File: src/rtl/vga_pkg.sv
// Shared 640x480@60 raster constants, coordinate widths and total-length helpers
// for the VGA scan timer and its axis counters.
package vga_pkg;

    localparam int WIDTH_DEF   = 640;
    localparam int HEIGHT_DEF  = 480;
    localparam int H_FP_DEF    = 16;
    localparam int H_SYNC_DEF  = 96;
    localparam int H_BP_DEF    = 48;
    localparam int V_FP_DEF    = 10;
    localparam int V_SYNC_DEF  = 2;
    localparam int V_BP_DEF    = 33;
    localparam int CLK_DIV_DEF = 2;

    localparam int X_W   = 10;
    localparam int Y_W   = 9;
    localparam int CNT_W = 10;

    function automatic int h_total(input int active, input int fp, input int sync, input int bp);
        return active + fp + sync + bp;
    endfunction

    function automatic int v_total(input int active, input int fp, input int sync, input int bp);
        return active + fp + sync + bp;
    endfunction

endpackage

File: src/rtl/vga_axis_counter.sv
// One raster axis: counts 0..TOTAL-1 on each advance and decodes the active
// and sync windows of the count currently held.
module vga_axis_counter
    import vga_pkg::*;
#(
    parameter int ACTIVE = WIDTH_DEF,
    parameter int FP     = H_FP_DEF,
    parameter int SYNC   = H_SYNC_DEF,
    parameter int BP     = H_BP_DEF
) (
    input  logic             clk,
    input  logic             reset,
    input  logic             advance,
    output logic [CNT_W-1:0] count,
    output logic             active,
    output logic             sync_n,
    output logic             wrap
);

    localparam int TOTAL = h_total(ACTIVE, FP, SYNC, BP);
    localparam logic [CNT_W-1:0] LAST       = CNT_W'(TOTAL - 1);
    localparam logic [CNT_W-1:0] ACTIVE_END = CNT_W'(ACTIVE);
    localparam logic [CNT_W-1:0] SYNC_START = CNT_W'(ACTIVE + FP);
    localparam logic [CNT_W-1:0] SYNC_END   = CNT_W'(ACTIVE + FP + SYNC);

    // wrap is qualified by advance so it can directly chain the next axis
    assign wrap   = advance && (count == LAST);
    assign active = (count < ACTIVE_END);
    assign sync_n = !((count >= SYNC_START) && (count < SYNC_END));

    always_ff @(posedge clk or posedge reset) begin
        if (reset) begin
            count <= '0;
        end else if (advance) begin
            count <= wrap ? '0 : count + 1'b1;
        end
    end

endmodule

File: src/rtl/vga_scan_timer.sv
// VGA raster timer and pixel sink: publishes (x, y), registers the returned colour
// with aligned sync/blank. Define VGA_BORDER_EN to force a white alignment border.
module vga_scan_timer
    import vga_pkg::*;
#(
    parameter int WIDTH   = WIDTH_DEF,
    parameter int HEIGHT  = HEIGHT_DEF,
    parameter int H_FP    = H_FP_DEF,
    parameter int H_SYNC  = H_SYNC_DEF,
    parameter int H_BP    = H_BP_DEF,
    parameter int V_FP    = V_FP_DEF,
    parameter int V_SYNC  = V_SYNC_DEF,
    parameter int V_BP    = V_BP_DEF,
    parameter int CLK_DIV = CLK_DIV_DEF
) (
    input  logic           clk,
    input  logic           reset,
    output logic [X_W-1:0] x,
    output logic [Y_W-1:0] y,
    input  logic [7:0]     r,
    input  logic [7:0]     g,
    input  logic [7:0]     b,
    output logic [7:0]     VGA_R,
    output logic [7:0]     VGA_G,
    output logic [7:0]     VGA_B,
    output logic           VGA_CLK,
    output logic           VGA_HS,
    output logic           VGA_VS,
    output logic           VGA_BLANK_N,
    output logic           VGA_SYNC_N,
    output logic           frame_start
);

    localparam int DIV_W = $clog2(CLK_DIV);
    localparam logic [DIV_W-1:0] DIV_LAST = DIV_W'(CLK_DIV - 1);
    localparam logic [DIV_W-1:0] DIV_HALF = DIV_W'(CLK_DIV / 2 - 1);
    localparam logic [CNT_W-1:0] X_LAST   = CNT_W'(WIDTH - 1);
    localparam logic [CNT_W-1:0] Y_LAST   = CNT_W'(HEIGHT - 1);

    logic [DIV_W-1:0] div;
    logic             pix_en;
    logic [CNT_W-1:0] hcount, vcount;
    logic             h_active, v_active, h_sync_n, v_sync_n, h_wrap, v_wrap;
    logic             active, border;
    logic [7:0]       col_r, col_g, col_b;

    assign pix_en     = (div == DIV_LAST);
    assign active     = h_active && v_active;
    assign VGA_SYNC_N = 1'b0;

    vga_axis_counter #(
        .ACTIVE (WIDTH),
        .FP     (H_FP),
        .SYNC   (H_SYNC),
        .BP     (H_BP)
    ) u_h_axis (
        .clk     (clk),
        .reset   (reset),
        .advance (pix_en),
        .count   (hcount),
        .active  (h_active),
        .sync_n  (h_sync_n),
        .wrap    (h_wrap)
    );

    vga_axis_counter #(
        .ACTIVE (HEIGHT),
        .FP     (V_FP),
        .SYNC   (V_SYNC),
        .BP     (V_BP)
    ) u_v_axis (
        .clk     (clk),
        .reset   (reset),
        .advance (h_wrap),
        .count   (vcount),
        .active  (v_active),
        .sync_n  (v_sync_n),
        .wrap    (v_wrap)
    );

    assign x = h_active ? hcount[X_W-1:0] : '0;
    assign y = v_active ? vcount[Y_W-1:0] : '0;

    always_comb begin
        border = 1'b0;
`ifdef VGA_BORDER_EN
        border = active && ((hcount == '0) || (hcount == X_LAST) ||
                            (vcount == '0) || (vcount == Y_LAST));
`endif
        col_r = border ? 8'hFF : r;
        col_g = border ? 8'hFF : g;
        col_b = border ? 8'hFF : b;
    end

    always_ff @(posedge clk or posedge reset) begin
        if (reset) begin
            div <= '0;
        end else begin
            div <= pix_en ? '0 : div + 1'b1;
        end
    end

    // DAC clock falls as a pixel is launched and rises half a pixel later
    always_ff @(posedge clk or posedge reset) begin
        if (reset) begin
            VGA_CLK <= 1'b0;
        end else if (pix_en) begin
            VGA_CLK <= 1'b0;
        end else if (div == DIV_HALF) begin
            VGA_CLK <= 1'b1;
        end
    end

    // Outputs describe the pixel being left, so colour/sync/blank stay aligned
    always_ff @(posedge clk or posedge reset) begin
        if (reset) begin
            VGA_R       <= '0;
            VGA_G       <= '0;
            VGA_B       <= '0;
            VGA_HS      <= 1'b1;
            VGA_VS      <= 1'b1;
            VGA_BLANK_N <= 1'b0;
        end else if (pix_en) begin
            VGA_R       <= active ? col_r : 8'h00;
            VGA_G       <= active ? col_g : 8'h00;
            VGA_B       <= active ? col_b : 8'h00;
            VGA_HS      <= h_sync_n;
            VGA_VS      <= v_sync_n;
            VGA_BLANK_N <= active;
        end
    end

    always_ff @(posedge clk or posedge reset) begin
        if (reset) begin
            frame_start <= 1'b0;
        end else begin
            frame_start <= v_wrap;
        end
    end

endmodule

File: config.mk
export PLATFORM = asap7
export DESIGN_NAME = vga_scan_timer
export DESIGN_NICKNAME = d
export VERILOG_FILES = /design/src/rtl/vga_pkg.sv /design/src/rtl/vga_axis_counter.sv /design/src/rtl/vga_scan_timer.sv
export SDC_FILE = /design/constraint.sdc
export NUM_CORES = 1
export LEC_CHECK = 0
export ABC_AREA = 0
export BUFFER_PORTS_ARGS = -buffer_cell BUFx2_ASAP7_75t_R
export CAP_MARGIN = 10
export CORE_ASPECT_RATIO = 0.9
export CORE_UTILIZATION = 45
export CORNER = WC
export DETAILED_ROUTE_END_ITERATION = 6
export PLACE_DENSITY = 0.71
export SLEW_MARGIN = 20
export SYNTH_ARGS = -nofsm -noshare
export SYNTH_HDL_FRONTEND = slang
export SYNTH_SLANG_ARGS = --single-unit
File: constraint.sdc
# times in ps, capacitances in fF
create_clock -name clk -period 470 [get_ports clk]
set_input_delay 47 -clock clk [delete_from_list [all_inputs] [get_ports clk]]
set_output_delay 47 -clock clk [all_outputs]
set_load 2 [all_outputs]
==> reports/qor.log, run 1 <==
qor: run_status.outcome completed
qor: worst_hold_path.class_of_the_worst_hold_path primary input to async pin
qor: finish.fin_cells 476
qor: power.worst_ir_drop_vdd 0.000970 V
qor: finish.layout.core_utilization 0.635
qor: finish.drive_above_1_share 0.478
qor: detailed_routing.drc 0
qor: finish.filler_cell_count 416
qor: yosys.postSynth.asyncResetShare 1.00
qor: detailed_routing.drt_wl_total 790 um
qor: sta.max_freq 2.24 GHz
qor: run.max_cap_viol_count 0
qor: yosys.synth_common_cells DFFASRHQNx1_ASAP7_75t_R (49), INVx1_ASAP7_75t_R (42), NOR2x1_ASAP7_75t_R (21), AO22x2_ASAP7_75t_R (20), BUFx2_ASAP7_75t_R (12)
qor: placement.placed_cells_incl_taps 417
qor: yosys.synthesis.area_per_instance 0.155 um2
qor: sta.setup_viol_count_final 0
qor: clock_network.tritoncts.num_buffers 5
qor: clock_network.clockRootBuffer BUFx2_ASAP7_75t_R
qor: finish.n_antenna_cell 0
qor: sta.share_of_the_cycle_needed_by_the_critical_path_after_routing 0.951
qor: clock_network.cts_max_level 2
qor: clock_network.tritoncts_num_sinks 49
qor: die.dieArea 119 um2
qor: detailed_routing.route.vias.total 2839
qor: yosys.syn_inst 230
qor: yosys.yosys.cell_types.count 30
qor: clock_network.cts.clk_slew.worst_paths 76 ps
qor: critical_path.timing.critical_path.fanout_max 8
qor: finish.area_growth_syn_to_layout 39.0%
qor: yosys.synth.top_cells.by_area DFFASRHQNx1_ASAP7_75t_R (52%), AO22x2_ASAP7_75t_R (8.2%), INVx1_ASAP7_75t_R (5.1%)
qor: die.placeableCoreArea 78.2 um2
qor: yosys.cell_area_after_technology_mapping 35.7 um2
qor: power.p_leak 0.533 uW
qor: yosys.synth-warning-count 1
qor: critical_path.critPathLaunchType flip-flop
qor: die.die_height 10.5 um
qor: finish.seqCellArea 18.6 um2
qor: sta.skew 11.2 ps
qor: sta.timing_hold_violations_final 0
qor: clock_network.cts_tree built
qor: sta.rsz0062_at_grt no
qor: finish.multiInputGateArea 14.0 um2
qor: yosys.synth.most_common_cell DFFASRHQNx1_ASAP7_75t_R
qor: clock_network.max-clock-path-buffers 2
qor: die.initial_utilization 0.457
qor: yosys.synth-main-ff-cell DFFASRHQNx1_ASAP7_75t_R
qor: global_route.first_global_vias 2675
qor: placement.placement.setup.worst_slack 32.5 ps
qor: critical_path.path_type_of_the_worst_setup_path flip-flop to primary output
qor: sta.tightest_slew 192 ps
qor: placement.dpl.hpwl 552 um
qor: global_route.grt_use_total 0.0823
qor: yosys.synth_largest_area_cell DFFASRHQNx1_ASAP7_75t_R
qor: sta.fin_crit 447 ps
qor: sta.slew_headroom 0.401
qor: detailed_routing.detail_route.wl_per_cell 1.66 um
qor: placement.gpl.final_weighted_congestion 0.509
qor: global_route.pin_count_of_the_biggest_net_entering_global_routing 34
qor: global_route.gr-total-overflow 0
qor: detailed_routing.drtPass1Iterations 3
qor: power.power_density 2750 nW/um2
qor: sta.slew_viol_final 0
qor: sta.finalWorstSetupSlack 23.1 ps
qor: critical_path.worst_setup_path_end_kind primary output
qor: clock_network.insertion_delay 88 ps
qor: yosys.ys_seq_area_frac 0.520
qor: global_route.grt_first_pass_wirelength 1260 um
qor: die.die_width 11.4 um
qor: die.core_rows 31
qor: critical_path.crit_required 423 ps
qor: detailed_routing.drt_iter0_markers 84
qor: yosys.synth-seq-cells 49
qor: detailed_routing.route.antenna.remaining_nets 0
qor: die.boundaryPins 75
qor: detailed_routing.post_drt_via_cell_ratio 5.96
qor: yosys.post-synth-top-area-fraction 0.520
qor: finish.finalNetCount 439
qor: sta.setup_total_negative_slack 0 ps
qor: placement.port_buffers 73
qor: critical_path.crit_arrival 400 ps
==> path summary, 6_finish.rpt <==
check / startpoint / end / slack [ps] / depth (start not counted)
setup / recovery: u_h_axis.count[8]$_DFFE_PP0P_ / x[5] / 23 / 5
setup reg to reg: u_h_axis.count[2]$_DFFE_PP0P_ / u_v_axis.count[7]$_DFFE_PP0P_ / 33 / 4
hold / removal: reset / VGA_R[3]$_DFFE_PP0P_ / 21 / 3
max in group asynchronous: reset / u_v_axis.count[3]$_DFFE_PP0P_ / 293 / 4
hold reg to reg: VGA_B[6]$_DFFE_PP0P_ / VGA_B[6]$_DFFE_PP0P_ / 100 / 2
min in group clk: b[1] / VGA_B[1]$_DFFE_PP0P_ / 24 / 4
==> state kept, by name, indices dropped and copies added, names as in the netlist <==
signal	flops
VGA_B	8
VGA_BLANK_N	1
VGA_CLK	1
VGA_G	8
VGA_HS	1
VGA_R	8
VGA_VS	1
frame_start	1
u_h_axis.count	10
u_v_axis.count	10
==> logic make-up after synthesis <==
logic type | after synthesis | synth area share
other | 2 | 0.00245
AO/OA/AOI/OAI | 40 | 0.147
flip-flops | 49 | 0.520
buffers and inverters | 57 | 0.0866
AND/OR/NAND/NOR | 70 | 0.190
XOR/XNOR | 12 | 0.0539
==> worst max-delay path: stages (launching register included) <==
cell and delay, ps:
DFFASRHQNx1_ASAP7_75t_R 106, BUFx2_ASAP7_75t_R 55, AOI21x1_ASAP7_75t_R 47, BUFx6f_ASAP7_75t_R 49, NOR2x1_ASAP7_75t_R 19, BUFx2_ASAP7_75t_R 38
==> cell usage in the layout, fill, tap and decap left out, types with 2 or more instances in the layout <==
cell type	netlist	layout
OR2x2_ASAP7_75t_R	2	2
AO22x1_ASAP7_75t_R	4	4
DFFASRHQNx1_ASAP7_75t_R	49	49
NOR2x1_ASAP7_75t_R	21	21
OR4x1_ASAP7_75t_R	7	7
OA211x2_ASAP7_75t_R	2	2
AO22x2_ASAP7_75t_R	20	20
BUFx6f_ASAP7_75t_R	2	2
OR5x1_ASAP7_75t_R	7	7
INVx1_ASAP7_75t_R	42	41
OR3x1_ASAP7_75t_R	10	10
OA21x2_ASAP7_75t_R	3	3
OAI21x1_ASAP7_75t_R	3	3
NAND2x1_ASAP7_75t_R	4	4
AND2x2_ASAP7_75t_R	5	5
TIEHIx1_ASAP7_75t_R	1	49
AND4x1_ASAP7_75t_R	3	3
BUFx2_ASAP7_75t_R	12	145
XNOR2x2_ASAP7_75t_R	5	5
AND3x1_ASAP7_75t_R	8	8
XOR2x2_ASAP7_75t_R	7	7
AO21x1_ASAP7_75t_R	4	4
AOI21x1_ASAP7_75t_R	2	2
INVx3_ASAP7_75t_R	0	2
==> through the flow <==
step                      power, uW  instance area, um2  hold slack (ps)
final                           137                49.6             21.3
after global routing            141                49.6             17.6
after CTS                       136                49.0           0.0569
after detailed placement       89.0                45.1             82.6
after global placement         89.0                45.1             82.2
after floorplan                82.5                37.8             56.4
==> repair_timing <==
| item | CTS | global route |
|---|---|---|
| hold endpoints to repair | 49 | 8 |
| setup buffers | 2 | 0 |
| resized for setup | 1 | 2 |
| hold buffers | 41 | 8 |
| endpoints found under the setup margin | 11 | 7 |
| pin swaps | 1 | 0 |
==> report_power, final <==
group,switching (uW),internal [uW],total (uW)
Clock,32.4,11.6,44.0
Combinational,10.7,10.9,22.0
Sequential,0.672,69.8,70.6
==> final cells by class <==
cell class | instances | area share
Multi-Input combinational cell | 122 | 0.281
Tie cell | 50 | 0.0441
Inverter | 42 | 0.0373
Sequential cell | 49 | 0.374
Clock inverter | 3 | 0.00529
Tap cell | 62 | 0.0364
Clock buffer | 5 | 0.00735
Timing Repair Buffer | 143 | 0.214
==> per-layer routing <==
layer | up-vias | GRT usage | routed length, um
M7 | - | 0 | 0
M6 | 0 | 0 | 0
M5 | 0 | 0.0182 | 26
M4 | 33 | 0.0357 | 104
M3 | 193 | 0.153 | 363
M2 | 1535 | 0.200 | 295
M1 | 1078 | - | -
No activity file was read; power rests on OpenSTA's default activity.
==> inputs of run 2 (changes only) <==
--- a/config.mk
+++ b/config.mk
@@ -5,15 +5,17 @@
 export SDC_FILE = /design/constraint.sdc
 export NUM_CORES = 1
 export LEC_CHECK = 0
-export ABC_AREA = 0
-export BUFFER_PORTS_ARGS = -buffer_cell BUFx2_ASAP7_75t_R
+export ABC_AREA = 1
+export BUFFER_PORTS_ARGS = -buffer_cell BUFx4_ASAP7_75t_R
 export CAP_MARGIN = 10
 export CORE_ASPECT_RATIO = 0.9
 export CORE_UTILIZATION = 45
 export CORNER = WC
 export DETAILED_ROUTE_END_ITERATION = 6
-export PLACE_DENSITY = 0.71
+export PLACE_DENSITY = 0.69
 export SLEW_MARGIN = 20
 export SYNTH_ARGS = -nofsm -noshare
 export SYNTH_HDL_FRONTEND = slang
+export SYNTH_HIERARCHICAL = 1
+export SYNTH_MINIMUM_KEEP_SIZE = 0
 export SYNTH_SLANG_ARGS = --single-unit
==> reports/qor.log, run 2 <==
qor: detailed_routing.drtPass1Iterations 3
qor: run.max_cap_viol_count 0
qor: die.core_rows 35
qor: yosys.synth_xor_xnor_area_share 0.0317
qor: sta.slew_headroom 0.327
qor: sta.tightest_slew 215 ps
qor: finish.n_antenna_cell 0
qor: finish.layout.cells.most_common BUFx4_ASAP7_75t_R
qor: yosys.synthesis.area_per_instance 0.149 um2
qor: critical_path.critPathLaunchType flip-flop
qor: global_route.pin_count_of_the_biggest_net_entering_global_routing 56
qor: power.power_density 2480 nW/um2
qor: sta.rsz0062_at_grt no
qor: sta.share_of_the_cycle_needed_by_the_critical_path_after_routing 0.949
qor: detailed_routing.detailroute.wirelength.m3 379 um
qor: clock_network.cts_tree built
qor: finish.largest_registers u_h_axis/count x10, u_v_axis/count x10
qor: sta.setup_viol_count_final 0
qor: clock_network.insertion_delay 86 ps
qor: die.dieArea 145 um2
qor: global_route.grt_use_total 0.0704
qor: power.worst_ir_drop_vdd 0.00113 V
qor: power.switching_fraction 0.305
qor: detailed_routing.detail_route.wl_per_cell 1.54 um
qor: yosys.postSynth.asyncResetShare 1.00
qor: detailed_routing.wl_m4 57 um
qor: yosys.synth-main-ff-cell DFFASRHQNx1_ASAP7_75t_R
qor: run_status.outcome completed
qor: detailed_routing.drc 0
qor: clock_network.cts.clk_slew.worst_paths 74 ps
qor: power.power.share.clock 0.337
qor: critical_path.path_type_of_the_worst_setup_path flip-flop to primary output
qor: yosys.synth.top_cells.by_area DFFASRHQNx1_ASAP7_75t_R (41%), NAND3x1_ASAP7_75t_R (9.9%), NAND2x1_ASAP7_75t_R (6.9%)
qor: yosys.yosys.cell_types.count 30
qor: sta.max_freq 2.24 GHz
qor: yosys.synth-warning-count 34
qor: power.power.combinational.fraction 0.174
qor: power.internal-power 99.5 uW
qor: critical_path.worst_setup_path_end_kind primary output
qor: power.power.sequential.fraction 0.489
qor: sta.finalWorstSetupSlack 23.9 ps
qor: detailed_routing.drt_wl_total 815 um
qor: clock_network.clockRootBuffer BUFx2_ASAP7_75t_R
qor: detailed_routing.post_drt_via_cell_ratio 5.57
qor: finish.layout.core_utilization 0.584
qor: finish.filler_cell_count 531
qor: yosys.yosys.area_share.simple 0.325
qor: placement.dpl.hpwl 594 um
qor: yosys.dominant_combinational_cell_family_by_area_after_synthesis simple AND/OR/NAND/NOR gates
qor: die.boundaryPins 75
qor: placement.port_buffers 73
qor: yosys.synth-seq-cells 49
qor: sta.slew_viol_final 0
qor: critical_path.crit_required 423 ps
qor: finish.commonest_cells_after_routing_fill_and_taps_aside BUFx4_ASAP7_75t_R (73), DFFASRHQNx1_ASAP7_75t_R (49), TIEHIx1_ASAP7_75t_R (49), INVx1_ASAP7_75t_R (45), BUFx2_ASAP7_75t_R (43)
qor: worst_hold_path.class_of_the_worst_hold_path primary input to flip-flop
qor: global_route.gr-total-overflow 0
qor: finish.drive_above_1_share 0.417
qor: clock_network.tritoncts_num_sinks 49
qor: finish.area_growth_syn_to_layout 27.9%
qor: sta.fin_crit 446 ps
qor: detailed_routing.drt-m2-wl 352 um
qor: critical_path.crit_arrival 399 ps
qor: sta.timing_hold_violations_final 0
qor: yosys.synth_largest_area_cell DFFASRHQNx1_ASAP7_75t_R
qor: critical_path.timing.critical_path.fanout_max 19
qor: die.placeableCoreArea 99.5 um2
qor: detailed_routing.drt_iter0_markers 63
qor: clock_network.tritoncts.num_buffers 5
qor: placement.gpl.final_weighted_congestion 0.520
qor: power.p_leak 0.689 uW
qor: yosys.post-synth-top-area-fraction 0.408
qor: power.net-switching-power 44.0 uW
qor: finish.finalNetCount 485
qor: sta.skew 11.3 ps
qor: global_route.first_global_vias 2900
qor: yosys.ys_seq_area_frac 0.408
qor: yosys.synth_common_cells DFFASRHQNx1_ASAP7_75t_R (49), INVx1_ASAP7_75t_R (49), NAND2x1_ASAP7_75t_R (36), NAND3x1_ASAP7_75t_R (28), OAI21x1_ASAP7_75t_R (27)
qor: yosys.synth_fa_ha_area_frac 0
qor: detailed_routing.route.antenna.remaining_nets 0
qor: yosys.cell_area_after_technology_mapping 45.5 um2
qor: clock_network.max-clock-path-buffers 2
qor: yosys.syn_inst 306
qor: placement.placement.setup.worst_slack 26.1 ps
qor: critical_path.rrSetupSlack 26 ps
qor: die.die_height 11.5 um
qor: die.initial_utilization 0.457
qor: global_route.grt_first_pass_wirelength 1380 um
qor: die.die_width 12.6 um
qor: sta.post_route_hold_slack 13.8 ps
qor: yosys.synth_compound_area_frac 0.100
qor: finish.multiInputGateArea 20.9 um2
qor: finish.seqCellArea 18.6 um2
qor: clock_network.cts_max_level 2
qor: detailed_routing.route.vias.total 2953
-- run 2: area by class of cell --
type / instances / area share
multi-input cells: 179 / 0.359
repair buffers: 115 / 0.184
flip-flops and latches: 49 / 0.319
inverters: 59 / 0.0522
well taps: 70 / 0.0351
clock inverters: 2 / 0.00251
clock buffers: 6 / 0.00978
tie cells: 50 / 0.0376
-- run 2: worst paths after layout --
check | startpoint | to | cells after the start
worst min-delay path | r[5] | VGA_R[5]$_DFFE_PP0P_ | 4
worst max register to register | u_h_axis/count[0]$_DFFE_PP0P_ | u_v_axis/count[8]$_DFFE_PP0P_ | 8
min in group asynchronous | reset | u_h_axis/count[5]$_DFFE_PP0P_ | 3
worst min register to register | VGA_R[4]$_DFFE_PP0P_ | VGA_R[4]$_DFFE_PP0P_ | 3
max in group asynchronous | reset | VGA_HS$_DFFE_PP1P_ | 3
worst max-delay path | u_h_axis/count[8]$_DFFE_PP0P_ | x[1] | 5
-- run 2: worst max-delay path: stages (launching register included) --
cell                     delay, ps
DFFASRHQNx1_ASAP7_75t_R        116
INVx2_ASAP7_75t_R               35
OA21x2_ASAP7_75t_R              45
INVx4_ASAP7_75t_R               30
AND2x2_ASAP7_75t_R              43
BUFx4_ASAP7_75t_R               41
-- run 2: repair_timing --
item                                    in CTS  in global routing
gates resized for setup                      1                  2
setup buffers                                4                  3
hold buffers                                25                  0
endpoints found under the setup margin      19                 17
cloned                                       0                  0
hold endpoints to repair                    44                  0
-- run 2: per-stage QoR --
| step | std cells | instance area, um2 | total power, uW | TNS [ps] |
|---|---|---|---|---|
| global route | 530 | 58.1 | 149 | 0 |
| global placement | 490 | 55.0 | 94.9 | 0 |
| floorplan | 352 | 47.7 | 84.7 | -10.1 |
| detailed placement | 490 | 55.0 | 95.1 | 0 |
| finish | 530 | 58.1 | 144 | 0 |
| CTS | 527 | 57.9 | 146 | 0 |
-- run 2: logic make-up after synthesis --
group                     count (synthesis)
xor gates and xnor gates                  9
buffers and inverters                    74
other                                     4
AOI/OAI and AO/OA                        40
DFF                                      49
and+or+nand+nor                         130
-- run 2: metal layers --
| layer | vias to the layer above | part of all wire | global-route usage |
|---|---|---|---|
| M1 | 1181 | - | - |
| M2 | 1592 | 0.43 | 0.178 |
| M3 | 141 | 0.47 | 0.132 |
| M4 | 39 | 0.070 | 0.0208 |
| M5 | 0 | 0.032 | 0.0158 |
| M6 | 0 | 0 | 0 |
| M7 | - | 0 | 0 |
-- run 2: power groups by stage --
stage                     Combinational (uW)  Clock [uW]  Sequential (uW)
after floorplan                         12.0           0             72.7
after global placement                  22.2           0             72.7
after detailed placement                22.4           0             72.7
after CTS                               25.2        50.1             70.6
after global routing                    26.6        52.1             70.7
final                                   25.1        48.6             70.5
==> inputs of run 3 (changes only) <==
--- a/config.mk
+++ b/config.mk
@@ -5,14 +5,13 @@
 export SDC_FILE = /design/constraint.sdc
 export NUM_CORES = 1
 export LEC_CHECK = 0
-export ABC_AREA = 1
 export BUFFER_PORTS_ARGS = -buffer_cell BUFx4_ASAP7_75t_R
 export CAP_MARGIN = 10
 export CORE_ASPECT_RATIO = 0.9
 export CORE_UTILIZATION = 45
 export CORNER = WC
 export DETAILED_ROUTE_END_ITERATION = 6
-export PLACE_DENSITY = 0.69
+export PLACE_DENSITY = 0.7
 export SLEW_MARGIN = 20
 export SYNTH_ARGS = -nofsm -noshare
 export SYNTH_HDL_FRONTEND = slang
==> reports/qor.log, run 3 <==
qor: die.core_rows 31
qor: global_route.grt_use_total 0.0749
qor: finish.filler_cell_count 478
qor: yosys.synth.most_common_cell INVx1_ASAP7_75t_R
qor: clock_network.cts.clk_slew.worst_paths 71 ps
qor: worst_hold_path.class_of_the_worst_hold_path primary input to flip-flop
qor: placement.port_buffers 73
qor: critical_path.worstRegToRegCells 9
qor: critical_path.critPathMaxStageDelay 131 ps
qor: finish.largest_registers u_h_axis/count x10, u_v_axis/count x10
qor: sta.post_route_hold_slack 8.08 ps
qor: detailed_routing.detail_route.wl_per_cell 1.57 um
qor: placement.gpl.final_weighted_congestion 0.518
qor: power.fin_total_pwr 136 uW
qor: global_route.grt_first_pass_wirelength 1200 um
qor: critical_path.rrSetupSlack -29 ps
qor: placement.dpl.hpwl 525 um
qor: yosys.yosys.cell_types.count 28
qor: finish.area_growth_syn_to_layout 33.9%
qor: sta.timing_hold_violations_final 0
qor: run_status.outcome finished, violations left
qor: detailed_routing.drt_iter0_markers 107
qor: yosys.synthesis.area_per_instance 0.141 um2
qor: yosys.postSynth.asyncResetShare 1.00
qor: yosys.synth.top_cells.by_area DFFASRHQNx1_ASAP7_75t_R (50%), AND2x2_ASAP7_75t_R (6.6%), INVx1_ASAP7_75t_R (6.4%)
qor: detailed_routing.route.antenna.remaining_nets 0
qor: yosys.synth-seq-cells 49
qor: clock_network.tritoncts.num_buffers 5
qor: yosys.cell_area_after_technology_mapping 36.9 um2
qor: critical_path.critPathLaunchType flip-flop
qor: detailed_routing.highest-signal-layer M5
qor: finish.finalNetCount 428
qor: critical_path.timing.critical_path.fanout_max 5
qor: worst_hold_path.holdPathStages 3
qor: die.initial_utilization 0.464
qor: clock_network.max-clock-path-buffers 2
qor: power.worst_ir_drop_vdd 0.000999 V
qor: critical_path.crit_required 528 ps
qor: clock_network.cts_max_level 2
qor: sta.rsz0062_at_grt yes
qor: detailed_routing.drt-m2-wl 283 um
qor: die.placeableCoreArea 79.5 um2
qor: sta.share_of_the_cycle_needed_by_the_critical_path_after_routing 1.06
qor: critical_path.worst_setup_path_end_kind flip-flop
qor: die.die_height 10.6 um
qor: sta.skew 9.61 ps
qor: critical_path.critical_path.cell_chain INVx6, INVx3, OR5x1, OR3x1, INVx2, INVx2, OR4x1, OR5x1, INVx1
qor: sta.setup_viol_count_final 9
qor: critical_path.regToRegStartpoint VGA_CLK$_DFF_PP0_
qor: worst_hold_path.hold_start b[4]
qor: yosys.synth-main-ff-cell DFFASRHQNx1_ASAP7_75t_R
qor: clock_network.clockRootBuffer BUFx2_ASAP7_75t_R
qor: power.p_leak 0.627 uW
qor: power.power_density 2750 nW/um2
qor: sta.slew_headroom 0.376
qor: finish.seqCellArea 18.6 um2
qor: finish.layout.core_utilization 0.621
qor: sta.finalWorstSetupSlack -29.4 ps
qor: detailed_routing.detailroute.wirelength.m3 337 um
qor: die.dieArea 122 um2
qor: critical_path.critical_path.startpoint VGA_CLK$_DFF_PP0_
qor: yosys.ys_seq_area_frac 0.503
qor: sta.fin_crit 499 ps
qor: critical_path.slowest_stage DFFASRHQNx1_ASAP7_75t_R
qor: finish.commonest_cells_after_routing_fill_and_taps_aside BUFx4_ASAP7_75t_R (73), INVx1_ASAP7_75t_R (51), DFFASRHQNx1_ASAP7_75t_R (49), TIEHIx1_ASAP7_75t_R (49), BUFx2_ASAP7_75t_R (31)
qor: finish.final_cell_area 49.4 um2
qor: placement.dpl_cell_area 48.0 um2
qor: clock_network.insertion_delay 86 ps
qor: critical_path.crit_arrival 557 ps
qor: run_status.failing_checks setup timing
qor: critical_path.timing.rr.end frame_start$_DFF_PP0_
qor: yosys.syn_inst 261
qor: detailed_routing.post_drt_via_cell_ratio 5.86
qor: finish.layout.cells.most_common BUFx4_ASAP7_75t_R
qor: yosys.synth_common_cells INVx1_ASAP7_75t_R (54), DFFASRHQNx1_ASAP7_75t_R (49), AND2x2_ASAP7_75t_R (28), AND3x1_ASAP7_75t_R (26), AO21x2_ASAP7_75t_R (20)
qor: detailed_routing.wl_m4 76 um
qor: run.max_cap_viol_count 0
qor: die.boundaryPins 75
qor: yosys.post-synth-top-area-fraction 0.503
qor: die.die_width 11.5 um
qor: detailed_routing.drt_wl_total 728 um
qor: detailed_routing.route.vias.total 2725
qor: sta.max_freq 2.00 GHz
qor: worst_hold_path.hold_end VGA_B[4]$_DFFE_PP0P_
qor: sta.tightest_slew 200 ps
qor: global_route.first_global_vias 2613
qor: yosys.synth_largest_area_cell DFFASRHQNx1_ASAP7_75t_R
qor: detailed_routing.drc 0
qor: sta.slew_viol_final 0
qor: clock_network.tritoncts_num_sinks 49
qor: yosys.synth-warning-count 34
qor: global_route.gr-total-overflow 0
qor: global_route.pin_count_of_the_biggest_net_entering_global_routing 31
qor: finish.drive_above_1_share 0.442
qor: clock_network.cts_tree built
qor: detailed_routing.drtPass1Iterations 2
qor: critical_path.path_type_of_the_worst_setup_path flip-flop to flip-flop
qor: finish.n_antenna_cell 0
qor: finish.multiInputGateArea 14.0 um2
qor: placement.placement.setup.worst_slack -19.1 ps
## run 3: power breakdown
group | internal, uW | switching (uW) | total, uW
Clock | 12.1 | 31.3 | 43.4
Sequential | 69.8 | 0.652 | 70.5
Combinational | 11.8 | 9.82 | 22.1
## run 3: routing by layer
layer  track usage  vias up
M1               -     1043
M2           0.175     1476
M3           0.146      162
M4          0.0207       44
M5          0.0248        0
M6               0        0
M7               0        -
## run 3: worst max-delay path: cells and delay by family, from the launching register on
family | cells | cell delay [ps]
simple gates | 4 | 258
buf+inv | 5 | 83
flops | 1 | 131
## run 3: worst max path at each step
stage,cells after the start,to
final,9,frame_start$_DFF_PP0_
after global routing,9,frame_start$_DFF_PP0_
after CTS,9,frame_start$_DFF_PP0_
after detailed placement,9,frame_start$_DFF_PP0_
after global placement,9,frame_start$_DFF_PP0_
after floorplan,12,frame_start$_DFF_PP0_
## run 3: repair_timing
action / CTS / global route
pin swaps: 6 / 4
setup buffers: 3 / 3
resized for setup: 0 / 3
endpoints found under the hold margin: 20 / 2
hold buffers: 1 / 2
endpoints found under the setup margin: 19 / 29
## run 3: cell type report
type / instances / area share
Clock buffer: 6 / 0.00885
Clock inverter: 2 / 0.00354
Inverter: 56 / 0.0525
Multi-Input combinational cell: 139 / 0.284
Sequential cell: 49 / 0.376
Tap cell: 62 / 0.0366
Tie cell: 50 / 0.0443
Timing Repair Buffer: 101 / 0.194
## run 3: per-stage QoR
step | TNS [ps] | instances
global placement | -66.0 | 448
finish | -185 | 465
detailed placement | -95.6 | 448
global route | -410 | 465
CTS | -207 | 460
floorplan | -812 | 307
## run 3: kinds of logic (layout without fill, tap and decap cells)
family / after synthesis / after routing / synth area share
buffers and inverters: 69 / 165 / 0.112
AO/OA/AOI/OAI: 39 / 39 / 0.106
AND/OR/NAND/NOR: 87 / 87 / 0.216
XOR/XNOR: 13 / 13 / 0.0577
other: 4 / 50 / 0.00474
flip-flops: 49 / 49 / 0.503
